### src/rtl/bus_pkg.sv
// Shared types and helpers for the AS/DS/DSACK bus initiator.
// Covers FSM states, SIZ and status codes, port-width decode and write lane steering.
package bus_pkg;

  typedef enum logic [2:0] {
    ST_IDLE = 3'd0,
    ST_ADDR = 3'd1,
    ST_STRB = 3'd2,
    ST_WAIT = 3'd3,
    ST_TERM = 3'd4,
    ST_RESP = 3'd5
  } busState_t;

  localparam logic [1:0] SIZ_LONG     = 2'b00;
  localparam logic [1:0] SIZ_BYTE     = 2'b01;
  localparam logic [1:0] SIZ_WORD     = 2'b10;
  localparam logic [1:0] SIZ_3BYTE    = 2'b11;

  localparam logic [1:0] STAT_OK      = 2'b00;
  localparam logic [1:0] STAT_BERR    = 2'b01;
  localparam logic [1:0] STAT_TIMEOUT = 2'b10;

  localparam logic [1:0] DSACK_NONE   = 2'b11;

  function automatic logic [2:0] sizBytes(input logic [1:0] siz);
    logic [2:0] n;
    case (siz)
      SIZ_BYTE:  n = 3'd1;
      SIZ_WORD:  n = 3'd2;
      SIZ_3BYTE: n = 3'd3;
      default:   n = 3'd4;
    endcase
    return n;
  endfunction

  // Zero means the slave has not terminated the cycle.
  function automatic logic [2:0] portBytes(input logic [1:0] dsackN);
    logic [2:0] n;
    case (dsackN)
      2'b00:   n = 3'd4;
      2'b01:   n = 3'd2;
      2'b10:   n = 3'd1;
      default: n = 3'd0;
    endcase
    return n;
  endfunction

  // Which remaining operand byte lands on a given lane; low lanes replicate for narrow ports.
  function automatic logic [1:0] writeLaneSrc(input logic [1:0] addrLow, input logic [1:0] lane);
    logic [1:0] src;
    if (lane >= addrLow) begin
      src = lane - addrLow;
    end else if (addrLow == 2'd2 && lane == 2'd1) begin
      src = 2'd1;
    end else begin
      src = 2'd0;
    end
    return src;
  endfunction

endpackage

### src/rtl/bus_cycle_master_lane_mux.sv
// Combinational lane steering for one bus sub-cycle: byte count, write lanes, read capture.
module bus_lane_mux
  import bus_pkg::*;
(
  input  logic [1:0]  addrLow,
  input  logic [2:0]  portSize,
  input  logic [2:0]  remBytes,
  input  logic [2:0]  movedBytes,
  input  logic [31:0] wrOperand,
  input  logic [31:0] rdLanes,
  input  logic [31:0] accIn,
  output logic [31:0] wrLanes,
  output logic [2:0]  xferBytes,
  output logic [31:0] accOut
);

  logic [1:0]      laneStart;
  logic [2:0]      room;
  logic [1:0]      srcIdx;
  logic [1:0]      dstIdx;
  logic [3:0][7:0] wrV;
  logic [3:0][7:0] rdV;
  logic [3:0][7:0] accV;
  logic [3:0][7:0] laneV;

  // Byte index 0 is the most significant byte, which maps to packed element 3.
  always_comb begin
    laneStart = addrLow & 2'(portSize - 3'd1);
    room      = portSize - {1'b0, laneStart};
    xferBytes = (remBytes < room) ? remBytes : room;
    wrV       = wrOperand;
    rdV       = rdLanes;
    accV      = accIn;
    laneV     = 32'd0;
    srcIdx    = 2'd0;
    dstIdx    = 2'd0;
    for (int i = 0; i < 4; i++) begin
      laneV[2'd3 - 2'(i)] = wrV[2'd3 - writeLaneSrc(addrLow, 2'(i))];
      srcIdx = laneStart + 2'(i);
      dstIdx = 2'(movedBytes + 3'(i));
      accV[2'd3 - dstIdx] = (3'(i) < xferBytes) ? rdV[2'd3 - srcIdx] : accV[2'd3 - dstIdx];
    end
    wrLanes = laneV;
    accOut  = accV;
  end

endmodule

### src/rtl/bus_cycle_master.sv
// Master end of the AS/DS/DSACK asynchronous bus: turns one-shot requests into
// dynamically sized bus cycles with bus-error and timeout termination.
module bus_cycle_master
  import bus_pkg::*;
#(
  parameter int unsigned TIMEOUT = 255,
  parameter int unsigned ADDR_W  = 32
) (
  input  logic              sysClk,
  input  logic              sysRESET,
  input  logic              reqValid,
  output logic              reqReady,
  input  logic [ADDR_W-1:0] reqAddr,
  input  logic [31:0]       reqData,
  input  logic [1:0]        reqSize,
  input  logic              reqRWn,
  output logic              rspValid,
  output logic [31:0]       rspData,
  output logic [1:0]        rspStatus,
  output logic [ADDR_W-1:0] busAddr,
  output logic [1:0]        busSIZ,
  output logic              busRWn,
  output logic              busASn,
  output logic              busDSn,
  output logic [31:0]       busDataOut,
  output logic              busDataOE,
  input  logic [31:0]       busDataIn,
  input  logic [1:0]        busDSACKn,
  input  logic              busBERRn
);

  busState_t   state;
  busState_t   nextState;
  logic        rwnLat;
  logic [2:0]  opBytes;
  logic [2:0]  remBytes;
  logic [2:0]  movedBytes;
  logic [2:0]  xferLat;
  logic [2:0]  xferBytes;
  logic [2:0]  portSize;
  logic [31:0] wrOperand;
  logic [31:0] acc;
  logic [31:0] accNext;
  logic [31:0] wrLanes;
  logic [7:0]  timer;
  logic [1:0]  statusLat;
  logic        termSeen;
  logic        nextASn;
  logic        nextDSn;
  logic        nextOE;
  logic        nextReady;
  logic        nextRspValid;

  assign portSize = portBytes(busDSACKn);
  assign termSeen = !busBERRn || (busDSACKn != DSACK_NONE);

  bus_lane_mux uLaneMux (
    .addrLow    (busAddr[1:0]),
    .portSize   (portSize),
    .remBytes   (remBytes),
    .movedBytes (movedBytes),
    .wrOperand  (wrOperand),
    .rdLanes    (busDataIn),
    .accIn      (acc),
    .wrLanes    (wrLanes),
    .xferBytes  (xferBytes),
    .accOut     (accNext)
  );

  // State register.
  always_ff @(posedge sysClk) begin
    if (sysRESET) begin
      state <= ST_IDLE;
    end else begin
      state <= nextState;
    end
  end

  // Next-state logic.
  always_comb begin
    nextState = state;
    case (state)
      ST_IDLE: begin
        if (reqValid) nextState = ST_ADDR;
        else          nextState = ST_IDLE;
      end
      ST_ADDR: nextState = ST_STRB;
      ST_STRB: nextState = ST_WAIT;
      ST_WAIT: begin
        if (termSeen || timer == 8'd1) nextState = ST_TERM;
        else                           nextState = ST_WAIT;
      end
      ST_TERM: begin
        if (statusLat == STAT_OK && remBytes != xferLat) nextState = ST_ADDR;
        else                                             nextState = ST_RESP;
      end
      ST_RESP: nextState = ST_IDLE;
      default: nextState = ST_IDLE;
    endcase
  end

  // Strobe and handshake values for the state being entered, so they leave from flops.
  always_comb begin
    nextASn      = 1'b1;
    nextDSn      = 1'b1;
    nextOE       = 1'b0;
    nextReady    = 1'b0;
    nextRspValid = 1'b0;
    case (nextState)
      ST_IDLE: nextReady = 1'b1;
      ST_ADDR: nextOE = 1'b0;
      ST_STRB: begin
        nextASn = 1'b0;
        nextDSn = !rwnLat;
        nextOE  = !rwnLat;
      end
      ST_WAIT: begin
        nextASn = 1'b0;
        nextDSn = 1'b0;
        nextOE  = !rwnLat;
      end
      ST_TERM: nextOE = !rwnLat;
      ST_RESP: nextRspValid = 1'b1;
      default: nextReady = 1'b1;
    endcase
  end

  // Registered strobes and handshakes.
  always_ff @(posedge sysClk) begin
    if (sysRESET) begin
      busASn    <= 1'b1;
      busDSn    <= 1'b1;
      busDataOE <= 1'b0;
      reqReady  <= 1'b1;
      rspValid  <= 1'b0;
    end else begin
      busASn    <= nextASn;
      busDSn    <= nextDSn;
      busDataOE <= nextOE;
      reqReady  <= nextReady;
      rspValid  <= nextRspValid;
    end
  end

  // Request capture, sub-cycle advance, timeout counter and response registers.
  always_ff @(posedge sysClk) begin
    if (sysRESET) begin
      busAddr    <= '0;
      busSIZ     <= SIZ_LONG;
      busRWn     <= 1'b1;
      busDataOut <= 32'd0;
      rwnLat     <= 1'b1;
      opBytes    <= 3'd4;
      remBytes   <= 3'd4;
      movedBytes <= 3'd0;
      xferLat    <= 3'd0;
      wrOperand  <= 32'd0;
      acc        <= 32'd0;
      timer      <= 8'd0;
      statusLat  <= STAT_OK;
      rspData    <= 32'd0;
      rspStatus  <= STAT_OK;
    end else begin
      case (state)
        ST_IDLE: begin
          if (reqValid) begin
            busAddr    <= reqAddr;
            busSIZ     <= reqSize;
            busRWn     <= reqRWn;
            rwnLat     <= reqRWn;
            opBytes    <= sizBytes(reqSize);
            remBytes   <= sizBytes(reqSize);
            movedBytes <= 3'd0;
            acc        <= 32'd0;
            statusLat  <= STAT_OK;
            // Left-justify the operand so remaining byte 0 is always the top byte.
            wrOperand  <= reqRWn ? 32'd0 : (reqData << {3'd4 - sizBytes(reqSize), 3'b000});
          end
        end
        ST_ADDR: busDataOut <= wrLanes;
        ST_STRB: timer <= 8'(TIMEOUT);
        ST_WAIT: begin
          timer <= timer - 8'd1;
          if (nextState == ST_TERM) begin
            xferLat <= xferBytes;
            if (!busBERRn) begin
              statusLat <= STAT_BERR;
            end else if (busDSACKn != DSACK_NONE) begin
              statusLat <= STAT_OK;
              acc       <= accNext;
            end else begin
              statusLat <= STAT_TIMEOUT;
            end
          end
        end
        ST_TERM: begin
          if (nextState == ST_ADDR) begin
            busAddr    <= busAddr + ADDR_W'(xferLat);
            remBytes   <= remBytes - xferLat;
            busSIZ     <= 2'(remBytes - xferLat);
            movedBytes <= movedBytes + xferLat;
            wrOperand  <= wrOperand << {xferLat, 3'b000};
          end else begin
            rspStatus <= statusLat;
            rspData   <= (rwnLat && statusLat == STAT_OK) ?
                         (acc >> {3'd4 - opBytes, 3'b000}) : 32'd0;
          end
        end
        ST_RESP: busRWn <= 1'b1;
        default: busRWn <= 1'b1;
      endcase
    end
  end

endmodule

### config.mk
export PLATFORM = ihp-sg13g2
export DESIGN_NAME = bus_cycle_master
export DESIGN_NICKNAME = d
export VERILOG_FILES = /design/src/rtl/bus_pkg.sv /design/src/rtl/bus_cycle_master_lane_mux.sv /design/src/rtl/bus_cycle_master.sv
export SDC_FILE = /design/constraint.sdc
export NUM_CORES = 1
export LEC_CHECK = 0
export BUFFER_PORTS_ARGS = -buffer_cell sg13g2_buf_4
export CELL_PAD_IN_SITES_DETAIL_PLACEMENT = 0
export CELL_PAD_IN_SITES_GLOBAL_PLACEMENT = 2
export CORE_AREA = 17 17 268 271
export CTS_BUF_LIST = sg13g2_buf_4
export DETAILED_ROUTE_END_ITERATION = 10
export DIE_AREA = 0 0 285 288
export PLACE_DENSITY = 0.93
export SLEW_MARGIN = 20
export SYNTH_ARGS = -nofsm -noshare
export SYNTH_HDL_FRONTEND = slang
export SYNTH_HIERARCHICAL = 1
export SYNTH_SLANG_ARGS = --single-unit
### constraint.sdc
create_clock -name sysClk -period 3.6 [get_ports sysClk]
set_clock_uncertainty 0.15 [all_clocks]
set_input_delay 0 -clock sysClk [delete_from_list [all_inputs] [get_ports sysClk]]
set_output_delay 0 -clock sysClk [all_outputs]
set_load 0.03 [all_outputs]
### ihp-sg13g2_excerpts/config.mk
# Some lines of ihp-sg13g2/config.mk
# A value set with ?= is a default, which the design's own settings replace.
export DONT_USE_CELLS += \
sg13g2_lgcp_1 \
sg13g2_sighold \
sg13g2_slgcp_1 \
sg13g2_dfrbp_2
export MIN_ROUTING_LAYER    ?= Metal2
export MAX_ROUTING_LAYER    ?= Metal5
### ihp-sg13g2_excerpts/tech.lef
# Some lines of ihp-sg13g2/lef/sg13g2_tech.lef
LAYER Metal2
  TYPE ROUTING ;
  DIRECTION VERTICAL ;
  PITCH 0.48 ;
  WIDTH 0.20 ;
END Metal2
LAYER Metal3
  TYPE ROUTING ;
  DIRECTION HORIZONTAL ;
  PITCH 0.42 ;
  WIDTH 0.20 ;
END Metal3
LAYER Metal4
  TYPE ROUTING ;
  DIRECTION VERTICAL ;
  PITCH 0.48 ;
  WIDTH 0.20 ;
END Metal4
LAYER Metal5
  TYPE ROUTING ;
  DIRECTION HORIZONTAL ;
  PITCH 0.42 ;
  WIDTH 0.20 ;
END Metal5
# Some lines of ihp-sg13g2/lef/sg13g2_stdcell.lef
SITE CoreSite
  CLASS CORE ;
  SIZE 0.48 BY 3.78 ;
END CoreSite
### ihp-sg13g2_excerpts/setRC.tcl
# Some lines of ihp-sg13g2/setRC.tcl
# kohm/um and pF/um, for estimates until the routed wires are extracted.
set_layer_rc -layer Metal2 -resistance 2.53519E-03 -capacitance 1.69121E-04
set_layer_rc -layer Metal3 -resistance 1.54329E-03 -capacitance 1.82832E-04
set_layer_rc -layer Metal4 -resistance 6.31424E-04 -capacitance 1.66454E-04
set_layer_rc -layer Metal5 -resistance 6.84051E-04 -capacitance 8.57431E-05
set_wire_rc -signal -resistance 2.07259E-03 -capacitance 1.73072E-04
set_wire_rc -clock -resistance 2.48603E-03 -capacitance 1.44812E-04
### ihp-sg13g2_excerpts/cells.lib
/* Excerpt of the cell library that the flow read, with its values unchanged. Cells: for some kinds
   of gate, the type with the most instances after synthesis (run 1). Some cells of the worst setup
   path after layout (run 1) are included. Delay tables are given for some arcs of that path, cut to
   the rows and columns near its slews and loads. Everything else is left out. */
/* ihp-sg13g2/lib/sg13g2_stdcell_typ_1p20V_25C.lib */
library (sg13g2_stdcell_typ_1p20V_25C) {
  delay_model : table_lookup;
  capacitive_load_unit (1,pf);
  leakage_power_unit : "1pW";
  time_unit : "1ns";
  voltage_unit : "1V";
  input_threshold_pct_fall : 50;
  input_threshold_pct_rise : 50;
  nom_temperature : 25;
  nom_voltage : 1.2;
  output_threshold_pct_fall : 50;
  output_threshold_pct_rise : 50;
  slew_lower_threshold_pct_fall : 20;
  slew_lower_threshold_pct_rise : 20;
  slew_upper_threshold_pct_fall : 80;
  slew_upper_threshold_pct_rise : 80;
  operating_conditions (sg13g2_stdcell_typ_1p20V_25C) {
    process : 1;
    temperature : 25;
    voltage : 1.2;
  }
  lu_table_template (TIMING_DELAY_7x7ds1) {
    variable_1 : input_net_transition;
    variable_2 : total_output_net_capacitance;
  }
  cell (sg13g2_a21oi_1) {
    area : 9.072;
    cell_leakage_power : 114.477;
    pin (Y) {
      direction : "output";
      function : "!((A1*A2)+B1)";
      timing () {
        related_pin : "A2";
        timing_sense : negative_unate;
        timing_type : combinational;
        cell_fall (TIMING_DELAY_7x7ds1) {
          index_1 ("0.3294, 0.6408, 1.263");
          index_2 ("0.001, 0.0234");
          values ( \
            "0.117786, 0.261257", \
            "0.153592, 0.344823", \
            "0.200996, 0.46861" \
          );
        }
      }
    }
    pin (A1) {
      direction : "input";
      capacitance : 0.00301392;
    }
    pin (A2) {
      direction : "input";
      capacitance : 0.00304949;
    }
    pin (B1) {
      direction : "input";
      capacitance : 0.00287829;
    }
  }
  cell (sg13g2_dfrbpq_1) {
    area : 48.9888;
    cell_leakage_power : 510.516;
    pin (Q) {
      direction : "output";
      function : "IQ";
      timing () {
        related_pin : "CLK";
        timing_sense : non_unate;
        timing_type : rising_edge;
        cell_rise (TIMING_DELAY_7x7ds1) {
          index_1 ("0.0186, 0.0966, 0.174");
          index_2 ("0.001, 0.0234");
          values ( \
            "0.156312, 0.221556", \
            "0.193883, 0.259702", \
            "0.219552, 0.28525" \
          );
        }
      }
    }
    pin (CLK) {
      direction : "input";
      capacitance : 0.00276968;
    }
    pin (D) {
      direction : "input";
      capacitance : 0.00141962;
    }
    pin (RESET_B) {
      direction : "input";
      capacitance : 0.00508666;
    }
    ff (IQ,IQN) {
      clear : "RESET_B'";
      clocked_on : "CLK";
      next_state : "D";
    }
  }
  cell (sg13g2_dlygate4sd3_1) {
    area : 16.3296;
    pin (X) {
      direction : "output";
      function : "A";
      timing () {
        related_pin : "A";
        timing_sense : positive_unate;
        timing_type : combinational;
        cell_rise (TIMING_DELAY_7x7ds1) {
          index_1 ("0.0966, 0.174");
          index_2 ("0.001, 0.0234, 0.039");
          values ( \
            "0.385669, 0.463611, 0.508373", \
            "0.415674, 0.493533, 0.53849" \
          );
        }
      }
    }
    pin (A) {
      direction : "input";
      capacitance : 0.00150175;
    }
  }
  cell (sg13g2_nand2_1) {
    area : 7.2576;
    cell_leakage_power : 81.2456;
    pin (Y) {
      direction : "output";
      function : "!(A*B)";
    }
    pin (A) {
      direction : "input";
      capacitance : 0.00288593;
    }
    pin (B) {
      direction : "input";
      capacitance : 0.00297812;
    }
  }
  cell (sg13g2_nand2b_2) {
    area : 14.5152;
    pin (Y) {
      direction : "output";
      function : "!(!A_N*B)";
      timing () {
        related_pin : "B";
        timing_sense : negative_unate;
        timing_type : combinational;
        cell_fall (TIMING_DELAY_7x7ds1) {
          index_1 ("0.0186, 0.0966, 0.174");
          index_2 ("0.001, 0.0468, 0.078");
          values ( \
            "0.0274965, 0.129096, 0.195818", \
            "0.0485484, 0.170376, 0.237851", \
            "0.0602434, 0.206255, 0.277839" \
          );
        }
      }
    }
    pin (A_N) {
      direction : "input";
      capacitance : 0.00219968;
    }
    pin (B) {
      direction : "input";
      capacitance : 0.00561566;
    }
  }
  cell (sg13g2_o21ai_1) {
    area : 9.072;
    pin (Y) {
      direction : "output";
      function : "!((A1+A2)*B1)";
      timing () {
        related_pin : "A2";
        timing_sense : negative_unate;
        timing_type : combinational;
        cell_rise (TIMING_DELAY_7x7ds1) {
          index_1 ("0.0186, 0.0966, 0.174, 0.3294");
          index_2 ("0.0234, 0.039, 0.0648");
          values ( \
            "0.216364, 0.323736, 0.501108", \
            "0.251992, 0.359716, 0.537206", \
            "0.286795, 0.394957, 0.572486", \
            "0.351492, 0.466028, 0.646014" \
          );
        }
      }
    }
    pin (A1) {
      direction : "input";
      capacitance : 0.00337155;
    }
    pin (A2) {
      direction : "input";
      capacitance : 0.0033406;
    }
    pin (B1) {
      direction : "input";
      capacitance : 0.00320963;
    }
  }
}
======== Word-level counts from Yosys, hierarchy flattened ========
Cells that the tools add are included.
W data, S select, Z words.
operators by class
  add/subtract/negate cells ............... 30
  order comparisons ....................... 24
  eq/ne operators ......................... 23
  shifts and indexed selects .............. 3
  mux-type cells .......................... 87
  bitwise gates (word level) .............. 4
  reduce and logical (&&, ||, !) cells .... 28
operators by type and width
  operator               count
  $mux W32               10
  $bmux W8 S2            12
  $pmux W32 S2           3
  $mux W8                20
  $bwmux W32             4
  $demux W8 S2           4
  $shl A32 B6 Y32        2
  $lt A2 B3 Y1 const B   12
  $add A32 B3 Y32        1
  $shr A32 B6 Y32        1
  $sub A2 B2 Y2 const A  14
  $mux W3                9
  $mux W2                9
  $pmux W3 S3            2
  $pmux W8 S2            1
  $pmux W3 S5            1
  $eq A3 B2 Y1 const B   4
  $ne A2 B2 Y1 const B   6
  $pmux W3 S2            2
  $eq A3 B3 Y1 const B   3
  $add A2 B2 Y2 const B  4
  $eq A2 B2 Y1 const B   4
  $eq A8 B1 Y1 const B   1
  $ge A2 B1 Y1 const B   4
  other kinds (34)       66
storage, ports and cells
  register bits after elaboration ......... 196
  input port bits ......................... 105
  output and inout port bits .............. 106
  word-level logic and storage cells ...... 220

======== Longest topological paths before layout ========
Gate-level depths: netlist (run 1).
  word-level depth ........................ 26
  depth in mapped cells ................... 14
  depth with buffers taken out ............ 11

======== Hierarchy ========
Netlist (run 1), hierarchy kept.
modules (own cells, without submodules)
  module            instances  cells each  area each (µm²)  sequential area each (µm²)
  bus_cycle_master  1          1279        19853.0          9503.8
  bus_lane_mux      1          496         6279.4           0.0

======== Worst setup path after synthesis (run 1) ========
Ideal clock, no wire load.
  path type ............................... reg2reg
  start point ............................. register busAddr[1]
  end point ............................... register acc[11]
  library setup time ...................... 126 ps
  arrival ................................. 1638 ps
  required time ........................... 3324 ps
  setup slack ............................. 1686 ps
  cell stages (with the launch flop) ...... 14
  buffers on the path ..................... 4
  clock period less this slack ............ 1914 ps
  cell sequence ........................... dfrbpq_1 buf_8 nand2b_2 buf_8 xnor2_1 o21ai_1 a221oi_1 buf_4 nand2b_2 buf_8 o21ai_1 a221oi_1 nand3_1 a21oi_1
on the way
  longest elaborated chain between the ends .. 23
  elaborated cells between the ends (all ways) .. 41
  those cells by class .................... 8 x add/sub; 5 x order compare; 27 x mux; 1 x bitwise
RTL lines
  item                           RTL line                         RTL
  start, declared                bus_cycle_master.sv:20           output logic [ADDR_W-1:0] busAddr,
  start signal, assigned         bus_cycle_master.sv:167          busAddr <= reqAddr;
  start signal, assigned         bus_cycle_master.sv:198          busAddr <= busAddr + ADDR_W'(xferLat);
  $and A2 B2 Y2 (*)              bus_cycle_master_lane_mux.sv:28  laneStart = addrLow & 2'(portSize - 3'd1);
  $sub A3 B2 Y3                  bus_cycle_master_lane_mux.sv:29  room = portSize - {1'b0, laneStart};
  $lt A3 B3 Y1                   bus_cycle_master_lane_mux.sv:30  xferBytes = (remBytes < room) ? remBytes : room;
  $mux W3                        bus_cycle_master_lane_mux.sv:30
  $lt A1 B3 Y1                   bus_cycle_master_lane_mux.sv:41  accV[2'd3 - dstIdx] = (3'(i) < xferBytes) ? rdV[2'd3 - srcIdx] : accV[2'd3 - dstIdx];
  $mux W8                        bus_cycle_master_lane_mux.sv:41
  $bwmux W32                     bus_cycle_master_lane_mux.sv:41
  $bmux W8 S2                    bus_cycle_master_lane_mux.sv:41
  (+8 left out)                  n/a
  $mux W8 (not written as such)  bus_cycle_master_lane_mux.sv:41
  $mux W8                        bus_cycle_master_lane_mux.sv:41
  $bwmux W32 (*)                 bus_cycle_master_lane_mux.sv:41
  via accNext[11]                bus_cycle_master.sv:43           logic [31:0] accNext;
  $mux W32 (*)                   bus_cycle_master.sv:188          end else if (busDSACKn != DSACK_NONE) begin
  $mux W32 (*)                   bus_cycle_master.sv:186          if (!busBERRn) begin
  $mux W32 (*)                   bus_cycle_master.sv:184          if (nextState == ST_TERM) begin
  $pmux W32 S2 (*)               bus_cycle_master.sv:164          case (state)
  end signal, assigned           bus_cycle_master.sv:190          acc <= accNext;
  end, declared                  bus_cycle_master.sv:42           logic [31:0] acc;
The timed path passes the listed nets; every way through them passes the cells marked *. The select of a mux whose other input is x is not followed.
A chain may end at the register's enable or synchronous reset.

======== Worst setup path in the final report (run 1) ========
  start point ............................. register busAddr[1]
  end point ............................... register acc[7]
Same word-level chain as after synthesis.

======== Cells and area after synthesis (run 1), for the excerpt's cell types ========
instances and area
  cell type         count  area of all instances (µm²)
  a21oi_1           251    2277.1
  nand2_1           233    1691.0
  dfrbpq_1          194    9503.8
  o21ai_1           124    1124.9
  nand2b_2          3      43.5
  other types (37)  970    11492.0
  all cells         1775   26132.3

======== Worst setup path after layout (run 1), arc by arc ========
Loads are pin plus wire capacitance. Wire resistance can move a delay away from a plain table lookup.
start of the path
  path type ............................... reg2reg
  launch clock arrival .................... 0.4260 ns
arcs
  cell type      timing arc  transitions  wire delay to the input (ns)  slew at the input (ns)  fanout  load (pF)  cell delay (ns)
  dfrbpq_1       CLK->Q      rise->rise   0.0000                        0.0615                  5       0.0211     0.2356
  buf_1          A->X        rise->rise   0.0001                        0.0928                  8       0.0384     0.1889
  buf_1          A->X        rise->rise   0.0011                        0.1618                  7       0.0324     0.1922
  nand2b_2       B->Y        rise->fall   0.0004                        0.1381                  2       0.0102     0.0820
  buf_1          A->X        fall->fall   0.0001                        0.0603                  8       0.0542     0.1943
  o21ai_1        A2->Y       fall->rise   0.0004                        0.1718                  6       0.0374     0.3826
  a21oi_1        A2->Y       rise->fall   0.0009                        0.3923                  2       0.0078     0.1713
  a221oi_1       B2->Y       fall->rise   0.0001                        0.1068                  1       0.0038     0.1641
  dlygate4sd3_1  A->X        rise->rise   0.0000                        0.1194                  1       0.0040     0.4049
  a21oi_1        B1->Y       rise->fall   0.0000                        0.0380                  2       0.0151     0.0641
  a221oi_1       A2->Y       fall->rise   0.0002                        0.1250                  1       0.0041     0.1842
  nand3_1        A->Y        rise->fall   0.0000                        0.1292                  1       0.0046     0.1014
  a21oi_1        A2->Y       fall->rise   0.0000                        0.0784                  1       0.0040     0.0950
at the end point
  arrival ................................. 2.8901 ns
  required time ........................... 3.7513 ns
  setup slack ............................. 0.8612 ns

==> results of run 1 <==
==> cells in the final DEF, fill, tap and decap left out, types with 60 or more instances in the layout <==
cell           instances
a22oi_1               60
buf_1                198
o21ai_1              124
a21oi_1              249
mux2_1               108
nand2_1              232
nor2_1               121
dlygate4sd3_1        122
tiehi                193
nand3_1              113
dfrbpq_1             193
buf_4                259
==> registers in the layout (all words and copies together) (netlist names), 3 cells and up <==
name	cells
busAddr	32
wrOperand	32
busDataOut	32
state	3
xferLat	3
timer	8
acc	32
opBytes	3
rspData	32
==> layout make-up <==
cell class	count	area share
Inverter	30	0.00503
Multi-Input combinational cell	1351	0.445
Clock buffer	49	0.0217
Clock inverter	1	0.000166
Tie cell	193	0.0427
Sequential cell	193	0.288
Timing Repair Buffer	530	0.197
==> power breakdown <==
| part | switching (mW) | total (mW) | internal [mW] |
|---|---|---|---|
| Sequential | 0.0534 | 3.03 | 2.98 |
| Combinational | 0.524 | 0.975 | 0.451 |
| Clock | 0.543 | 1.05 | 0.501 |
| Total | 1.12 | 5.05 | 3.93 |
==> critical path, stage by stage, from the launching register on <==
cell and delay (ns):
dfrbpq_1 0.24, buf_1 0.19, buf_1 0.19, nand2b_2 0.08, buf_1 0.19, o21ai_1 0.38, a21oi_1 0.17, a221oi_1 0.16
dlygate4sd3_1 0.40, a21oi_1 0.06, a221oi_1 0.18, nand3_1 0.10, a21oi_1 0.09
==> routing by layer <==
metal	vias to the layer above	wire [um]	track usage
Metal5	-	68	0
Metal4	9	3510	0.00611
Metal3	487	26900	0.152
Metal2	6829	36800	0.279
Metal1	7424	-	-
==> stage by stage <==
step,hold slack [ns],setup WS (ns),power (mW)
2_1_floorplan,-0.0267,1.69,3.67
3_3_place_gp,0.0163,1.26,3.93
3_5_place_dp,0.0154,1.17,3.94
4_1_cts,0.00260,0.902,5.06
5_1_grt,0.00555,0.708,5.25
6_report,0.0392,0.861,5.05
==> worst paths after layout <==
check	depth (start not counted)	slack [ns]	end
worst min-delay path	6	0.04	acc[18]
worst max-delay path	12	0.86	acc[7]
worst min register to register	2	0.15	timer[7]
worst max register to register	12	0.86	acc[7]
==> repair_timing <==
| action | 4_1_cts | 5_1_grt |
|---|---|---|
| setup endpoints to repair | 0 | 0 |
| hold buffers | 117 | 5 |
| endpoints found under the hold margin | 122 | 5 |
==> flow_summary_export.csv, run 1 <==
group,metric,value,unit
clocking,clkSinkCount,193,
global_routing,grt_first_pass_wirelength,104,mm
clocking,root_buffer,"buf_4",
synthesis,synth.avg_cell_area,14.7,um^2
placement,place.gp.congestion,0.527,
die,die_h,288,um
worst_setup_path,required,3.75,ns
timing,min_period,2.74,ns
clocking,path_clk_slew,0.06,ns
worst_setup_path,crit_fanout,8,
placement,dp.cells,2175,
route,drt_iter0_markers,1065,
die,fp.dieArea,82100,um^2
global_routing,gr-total-overflow,0,
worst_setup_path,worstReg2RegStart,"busAddr[1]",
final_layout,final-instance-count-excl-fill,2347,
placement,numPortBuffers,210,
die,num_rows,66,
synthesis,synth_area,26000,um^2
final_layout,postLayoutCoreUtil,0.525,
clocking,cts_resized,0,
final_layout,layout-drive-gt1-share,0.123,
flow_run,max-cap-violations,0,
timing,final-max-slew-violation-count,0,
timing,setup_viol,0,
worst_setup_path,worstPathArrival,2.89,ns
pwr,p_per_area,154,nW/um^2
global_routing,grt_max_degree,17,
final_layout,design_area,32800,um^2
global_routing,grt_pass1_vias,14737,
worst_setup_path,path_class,"reg2reg",
die,tap_cells,0,
final_layout,synthToLayoutAreaGrowth,26.3,%
final_layout,antenna_cells,0,
timing,tightest_slew,0.641,ns
timing,slew_headroom,0.744,
hold_path,min_path_type,"in2reg",
worst_setup_path,cp-start-kind,"flip-flop",
worst_setup_path,startpoint,"busAddr[1]",
route,wl,67.3,mm
clocking,cts_tree,"done",
route,routedWlPerCell,28.7,um
timing,finalHoldViolCount,0,
timing,setup_tns,0,ns
placement,dp_hpwl,52.8,mm
clocking,numCtsBuffers,49,
final_layout,nNetsFinal,2453,
synthesis,postSynthCellCount,1766,
timing,drv_fanout,1,
status,status,"finished, violations left",
status,violations,"fanout limit",
timing,rsz0062_at_grt,"no",
die,coreArea,62500,um^2
final_layout,regArea,9450,um^2
global_routing,grtUsageTotal,0.106,
route,drcViolationCount,0,
clocking,cts_max_level,5,
route,antenna_left,0,
final_layout,multi_input_area,14600,um^2
clocking,insertion_delay,0.43,ns
global_routing,antenna_found_initial,0,
route,vias,14749,
clocking,postCtsSetupBuffers,0,
die,io-pin-count,211,
die,start_util,0.416,
pwr,ir_worst_vdd,2330,uV
hold_path,hp-start,"busDataIn[10]",
route,drt-pass1-iter-count,5,
route,viasPerCell,6.28,
clocking,clockBufferDepth,3,
timing,timing.fmax,365,MHz
pwr,p_leak,2020,nW
synthesis,yosys_warnings,4,
worst_setup_path,worstSetupEndpointType,"flip-flop",
final_layout,fill_cells,3636,
die,chipWidth,285,um
placement,placed_area,30100,um^2
timing,post-route-period-util,0.761,
Note: power is estimated with default switching activity, not from simulation.
==> inputs of run 2 (changes only) <==
--- a/config.mk
+++ b/config.mk
@@ -5,14 +5,15 @@
 export SDC_FILE = /design/constraint.sdc
 export NUM_CORES = 1
 export LEC_CHECK = 0
+export ABC_AREA = 1
 export BUFFER_PORTS_ARGS = -buffer_cell sg13g2_buf_4
 export CELL_PAD_IN_SITES_DETAIL_PLACEMENT = 0
 export CELL_PAD_IN_SITES_GLOBAL_PLACEMENT = 2
-export CORE_AREA = 17 17 268 271
+export CORE_AREA = 17 17 283 286
 export CTS_BUF_LIST = sg13g2_buf_4
 export DETAILED_ROUTE_END_ITERATION = 10
-export DIE_AREA = 0 0 285 288
-export PLACE_DENSITY = 0.93
+export DIE_AREA = 0 0 300 303
+export PLACE_DENSITY = 0.86
 export SLEW_MARGIN = 20
 export SYNTH_ARGS = -nofsm -noshare
 export SYNTH_HDL_FRONTEND = slang
==> constraint.sdc (replaced) <==
create_clock -name sysClk -period 2.7 [get_ports sysClk]
set_clock_uncertainty 0.15 [all_clocks]
set_input_delay 0 -clock sysClk [delete_from_list [all_inputs] [get_ports sysClk]]
set_output_delay 0 -clock sysClk [all_outputs]
set_load 0.03 [all_outputs]
==> run 2 against run 1 <==
Against the previous run:
- the run still ends with fanout limit unresolved
- sequential share of layout area increased by 0.57 points
- global-route usage decreased by 0.71 points
- first-iteration DRC count increased by 8.8%
- non-clock buffer count decreased by 1
- sequential power increased by 48%
- worst setup slack got worse by 0.61 ns
- clock power increased by 30%
- area after synthesis decreased by 3.8%
- sequential cell count unchanged
- worst hold slack improved by 0.012 ns
- largest power group unchanged
==> flow_summary_export.csv, run 2 <==
group,metric,value,unit
status,status,"finished, violations left",
status,violations,"fanout limit",
route,drt-pass1-iter-count,7,
timing,min_period,2.45,ns
worst_setup_path,crit_slowest_cell,"dfrbpq_1",
die,start_util,0.356,
route,antenna_left,0,
die,fp.dieArea,90900,um^2
clocking,clkSinkCount,193,
final_layout,antenna_cells,0,
synthesis,synth.avg_cell_area,12.3,um^2
placement,numPortBuffers,210,
hold_path,hold_depth,4,
clocking,insertion_delay,0.42,ns
pwr,power,8.15,mW
worst_setup_path,cp-start-kind,"flip-flop",
route,dr_wl_metal3,28.2,mm
synthesis,yosys_warnings,4,
clocking,clockBufferDepth,3,
timing,tightest_slew,0.465,ns
final_layout,final_common_cell,"nand2_1",
clocking,numCtsBuffers,49,
route,routed-wl-metal4,3.25,mm
clocking,path_clk_slew,0.05,ns
worst_setup_path,crit_fanout,8,
hold_path,holdPathEnd,"busAddr[15]",
final_layout,nNetsFinal,2753,
worst_setup_path,worstReg2RegStart,"busAddr[0]",
clocking,root_buffer,"buf_4",
worst_setup_path,worstPathArrival,2.59,ns
timing,slew_headroom,0.815,
timing,final-max-slew-violation-count,0,
global_routing,antenna_found_initial,0,
global_routing,gr-total-overflow,0,
worst_setup_path,worstSetupEndpointType,"flip-flop",
pwr,ir_worst_vdd,6150,uV
die,chipWidth,300,um
worst_setup_path,required,2.84,ns
hold_path,min_path_type,"in2reg",
die,die_h,303,um
hold_path,hp-start,"reqAddr[15]",
global_routing,grt_max_degree,17,
timing,drv_fanout,1,
timing,setup_viol,0,
final_layout,postLayoutCoreUtil,0.458,
timing,hold_ws,0.0513,ns
die,io-pin-count,211,
final_layout,layout-drive-gt1-share,0.111,
die,tap_cells,0,
route,vias,15647,
pwr,p_per_area,253,nW/um^2
route,drt_iter0_markers,1159,
placement,place.gp.congestion,0.480,
flow_run,max-cap-violations,0,
final_layout,synthToLayoutAreaGrowth,28.7,%
worst_setup_path,rrSetupSlack,0.25,ns
worst_setup_path,reg2reg_to,"busAddr[30]",
timing,setup_tns,0,ns
final_layout,most-common-layout-cells,"327 x nand2_1, 283 x a21oi_1, 260 x buf_4, 218 x o21ai_1, 213 x inv_1",
synthesis,synth_area,25000,um^2
timing,rsz0062_at_grt,"no",
final_layout,fill_cells,4514,
clocking,cts_tree,"done",
timing,timing.fmax,408,MHz
worst_setup_path,rr_worst_depth,15,
clocking,cts_max_level,5,
route,dr.max_layer_used,"Metal5",
placement,dp_hpwl,56.4,mm
route,routedWlPerCell,26.5,um
route,wl_metal2,38.6,mm
die,num_rows,70,
route,viasPerCell,5.91,
synthesis,postSynthCellCount,2031,
worst_setup_path,slowest_delay,0.30,ns
global_routing,grt_first_pass_wirelength,106,mm
route,drcViolationCount,0,
timing,finalHoldViolCount,0,
die,coreArea,70200,um^2
timing,post-route-period-util,0.907,
global_routing,grtUsageTotal,0.0990,
worst_setup_path,path_cells,"nand2_2 > o21ai_1 > nand2_1 > nand2_2 > nand4_1 > nor3_2 > nand4_1 > nor3_2 > buf_8 > nand4_1 > buf_4 > nor3_2 > xor2_1 > o21ai_1 > a21oi_1",
route,wl,70.1,mm
global_routing,grt_pass1_vias,15097,
worst_setup_path,path_class,"reg2reg",
pwr,p_leak,2510,nW
==> run 2: final cells by class <==
| cell class | count | area (um^2) | share of cell area |
|---|---|---|---|
| flip-flops and latches | 193 | 9450 | 0.294 |
| repair buffers | 529 | 6380 | 0.198 |
| multi-input cells | 1463 | 13000 | 0.405 |
| clock buffers | 49 | 711 | 0.0221 |
| inverters | 219 | 1200 | 0.0374 |
| tie cells | 193 | 1400 | 0.0435 |
| clock inverters | 1 | 5.44 | 0.000169 |
==> run 2: per-stage QoR <==
step                      instances  setup WS, ns  instance area [um^2]
after floorplan                2223         0.503                 26400
after global placement         2486         0.218                 29700
after detailed placement       2486         0.160                 29700
after CTS                      2642         0.144                 32100
after global routing           2647        0.0419                 32200
final                          2647         0.251                 32200
==> run 2: critical path: cells and delay by family, from the launching register on <==
family	cells	cell delay [ns]
buf+inv	2	0.23
simple gates	9	1.15
compound gates	3	0.33
flops	1	0.30
xor+xnor	1	0.15
==> run 2: layer usage <==
metal	track usage	up-vias
Metal1	-	8009
Metal2	0.262	7159
Metal3	0.144	475
Metal4	0.00226	4
Metal5	0	-
==> run 2: repair_timing <==
action                                 4_1_cts  5_1_grt
endpoints found under the hold margin      133        3
hold buffers                               106        3
setup endpoints to repair                    0        9
setup buffers                                0        2
resized for setup                            0        1
==> run 2: worst max-delay path by stage <==
stage                    start     endpoint  cells after the start
floorplan           busAddr[0]  busAddr[30]                     14
global placement    busAddr[0]  busAddr[31]                     15
detailed placement  busAddr[0]  busAddr[31]                     14
CTS                 busAddr[0]  busAddr[31]                     14
global route        busAddr[0]  busAddr[19]                     16
finish              busAddr[0]  busAddr[30]                     15
==> run 2: power breakdown <==
part	internal [mW]	switching, mW	total [mW]
registers	4.22	0.240	4.47
logic	0.879	1.44	2.32
clock network	0.667	0.697	1.37
total	5.77	2.37	8.15
==> inputs of run 3 (changes only) <==
--- a/config.mk
+++ b/config.mk
@@ -9,10 +9,10 @@
 export BUFFER_PORTS_ARGS = -buffer_cell sg13g2_buf_4
 export CELL_PAD_IN_SITES_DETAIL_PLACEMENT = 0
 export CELL_PAD_IN_SITES_GLOBAL_PLACEMENT = 2
-export CORE_AREA = 17 17 283 286
+export CORE_AREA = 17 17 297 272
 export CTS_BUF_LIST = sg13g2_buf_4
 export DETAILED_ROUTE_END_ITERATION = 10
-export DIE_AREA = 0 0 300 303
+export DIE_AREA = 0 0 314 289
 export PLACE_DENSITY = 0.86
 export SLEW_MARGIN = 20
 export SYNTH_ARGS = -nofsm -noshare
==> run 3 against run 2 <==
Against the previous run:
- the run still ends with fanout limit unresolved
- worst setup slack got worse by 0.033 ns
- die area fell by 0.17%
- critical path depth fell by 2
- register-to-register slack got worse by 0.03 ns
- wire length rose by 5.4%
- global-route usage rose by 0.50 points
- largest cell class unchanged
- largest power group unchanged
- worst hold slack got worse by 0.016 ns
- highest routed layer unchanged
- non-clock buffer count rose by 3
- clock-buffer cell count did not move
- clock power rose by 4%
==> flow_summary_export.csv, run 3 (synthesis gave the netlist of run 2 again) <==
group,metric,value,unit
route,antenna_left,0,
clocking,insertion_delay,0.43,ns
timing,tightest_slew,0.677,ns
route,wl_metal2,36.6,mm
worst_setup_path,slowest_delay,0.40,ns
placement,dp_hpwl,59.5,mm
worst_setup_path,cp-start-kind,"flip-flop",
worst_setup_path,worstReg2RegStart,"state[0]",
final_layout,layout-drive-gt1-share,0.110,
die,fp.dieArea,90700,um^2
worst_setup_path,path_buf_inv,7,
route,routedWlPerCell,27.9,um
hold_path,min_path_type,"in2reg",
final_layout,synthToLayoutAreaGrowth,28.4,%
route,wl,73.8,mm
final_layout,nNetsFinal,2756,
clocking,root_buffer,"buf_4",
placement,numPortBuffers,210,
clocking,path_clk_slew,0.05,ns
worst_setup_path,startpoint,"state[0]",
timing,finalHoldViolCount,0,
final_layout,antenna_cells,0,
timing,min_period,2.48,ns
clocking,clkSinkCount,193,
timing,drv_fanout,1,
worst_setup_path,critical_path.top_delay_family,"buffers and inverters",
pwr,ir_worst_vdd,10600,uV
die,io-pin-count,211,
route,drt-pass1-iter-count,5,
worst_setup_path,worstSetupEndpointType,"flip-flop",
timing,setup_viol,0,
timing,rsz0062_at_grt,"no",
global_routing,grtUsageTotal,0.104,
worst_setup_path,worstPathArrival,2.62,ns
clocking,numCtsBuffers,49,
die,coreArea,69700,um^2
die,chipWidth,314,um
pwr,p_leak,2480,nW
route,drt_iter0_markers,1024,
timing,hold_ws,0.0351,ns
die,die_h,289,um
die,start_util,0.359,
placement,placed_area,29700,um^2
pwr,p_per_area,256,nW/um^2
clocking,cts_tree,"done",
worst_setup_path,path_cells,"nor2_1 > inv_1 > nor2_1 > buf_2 > buf_2 > nor2_1 > inv_1 > buf_1 > nor3_1 > dlygate4sd3_1 > a22oi_1 > dlygate4sd3_1 > a21oi_1",
global_routing,grt_first_pass_wirelength,111,mm
status,violations,"fanout limit",
worst_setup_path,crit_path_frequent_cell,"nor2_1",
route,vias,15683,
timing,timing.fmax,403,MHz
route,dr_wl_metal3,34.5,mm
pwr,switching_power,2.46,mW
worst_setup_path,crit_fanout,8,
final_layout,most-common-layout-cells,"327 x nand2_1, 283 x a21oi_1, 260 x buf_4, 218 x o21ai_1, 217 x buf_1",
final_layout,postLayoutCoreUtil,0.461,
route,routed-wl-metal4,2.70,mm
route,drcViolationCount,0,
timing,final-max-slew-violation-count,0,
pwr,combPwrFrac,0.284,
global_routing,gr-total-overflow,0,
final_layout,design_area,32100,um^2
global_routing,antenna_found_initial,0,
status,status,"finished, violations left",
timing,slew_headroom,0.730,
route,viasPerCell,5.92,
pwr,internal_power,5.77,mW
worst_setup_path,crit_slowest_cell,"dlygate4sd3_1",
global_routing,grt_pass1_vias,15503,
pwr,clkPwrFrac,0.173,
hold_path,hp-start,"reqAddr[21]",
die,num_rows,66,
placement,place.gp.congestion,0.532,
worst_setup_path,path_class,"reg2reg",
final_layout,fill_cells,4437,
timing,setup_tns,0,ns
timing,post-route-period-util,0.920,
clocking,clockBufferDepth,3,
pwr,seqPwrFrac,0.543,
clocking,cts_max_level,5,
final_layout,final_common_cell,"nand2_1",
die,tap_cells,0,
pwr,netSwitchingFraction,0.299,
worst_setup_path,required,2.84,ns
flow_run,max-cap-violations,0,
global_routing,grt_max_degree,17,
[run 3: changes by cell type in the layout (fill, tap and decap cells not counted), sizes merged]
cell | previous run | this run
buf | 469 | 480
dlygate4sd3 | 109 | 101
[run 3: final cells by class]
class / count / area (um^2) / share of cell area
multi-input cells: 1463 / 13000 / 0.406
flip-flops and latches: 193 / 9450 / 0.294
repair buffers: 532 / 6310 / 0.197
tie cells: 193 / 1400 / 0.0436
inverters: 219 / 1210 / 0.0376
clock buffers: 49 / 711 / 0.0221
clock inverters: 1 / 5.44 / 0.000169
[run 3: worst paths after layout]
check	endpoint	depth (start not counted)	slack, ns
setup / recovery	wrOperand[24]	13	0.22
hold / removal	busAddr[21]	4	0.04
setup reg to reg	wrOperand[24]	13	0.22
hold reg to reg	rspData[21]	2	0.15
[run 3: power groups by stage]
stage	Combinational [mW]	Sequential, mW	Clock [mW]
finish	2.34	4.47	1.42
detailed placement	2.20	4.52	0
global route	2.58	4.49	1.56
CTS	2.31	4.47	1.44
global placement	2.19	4.52	0
floorplan	1.36	4.53	0
[run 3: through the flow]
stage	power, mW	instances	setup WS, ns
6_report	8.23	2650	0.217
5_1_grt	8.64	2650	0.0181
4_1_cts	8.22	2646	0.0311
3_5_place_dp	6.72	2497	0.226
3_3_place_gp	6.71	2497	0.323
2_1_floorplan	5.89	2223	0.503
[run 3: layer usage]
layer,part of all wire,global-route usage
Metal2,0.50,0.243
Metal3,0.47,0.178
Metal4,0.037,0.00130
Metal5,0.00069,0
[run 3: worst min-delay path, delay by kind of cell]
kind,cells,cell delay [ns]
buffers and inverters,2,0.44
AO/OA/AOI/OAI,2,0.14
[run 3: repair_timing]
action,in CTS,in global routing
endpoints found under the setup margin,0,7
hold buffers,99,2
setup buffers,0,2
endpoints found under the hold margin,118,2
resized for setup,0,3
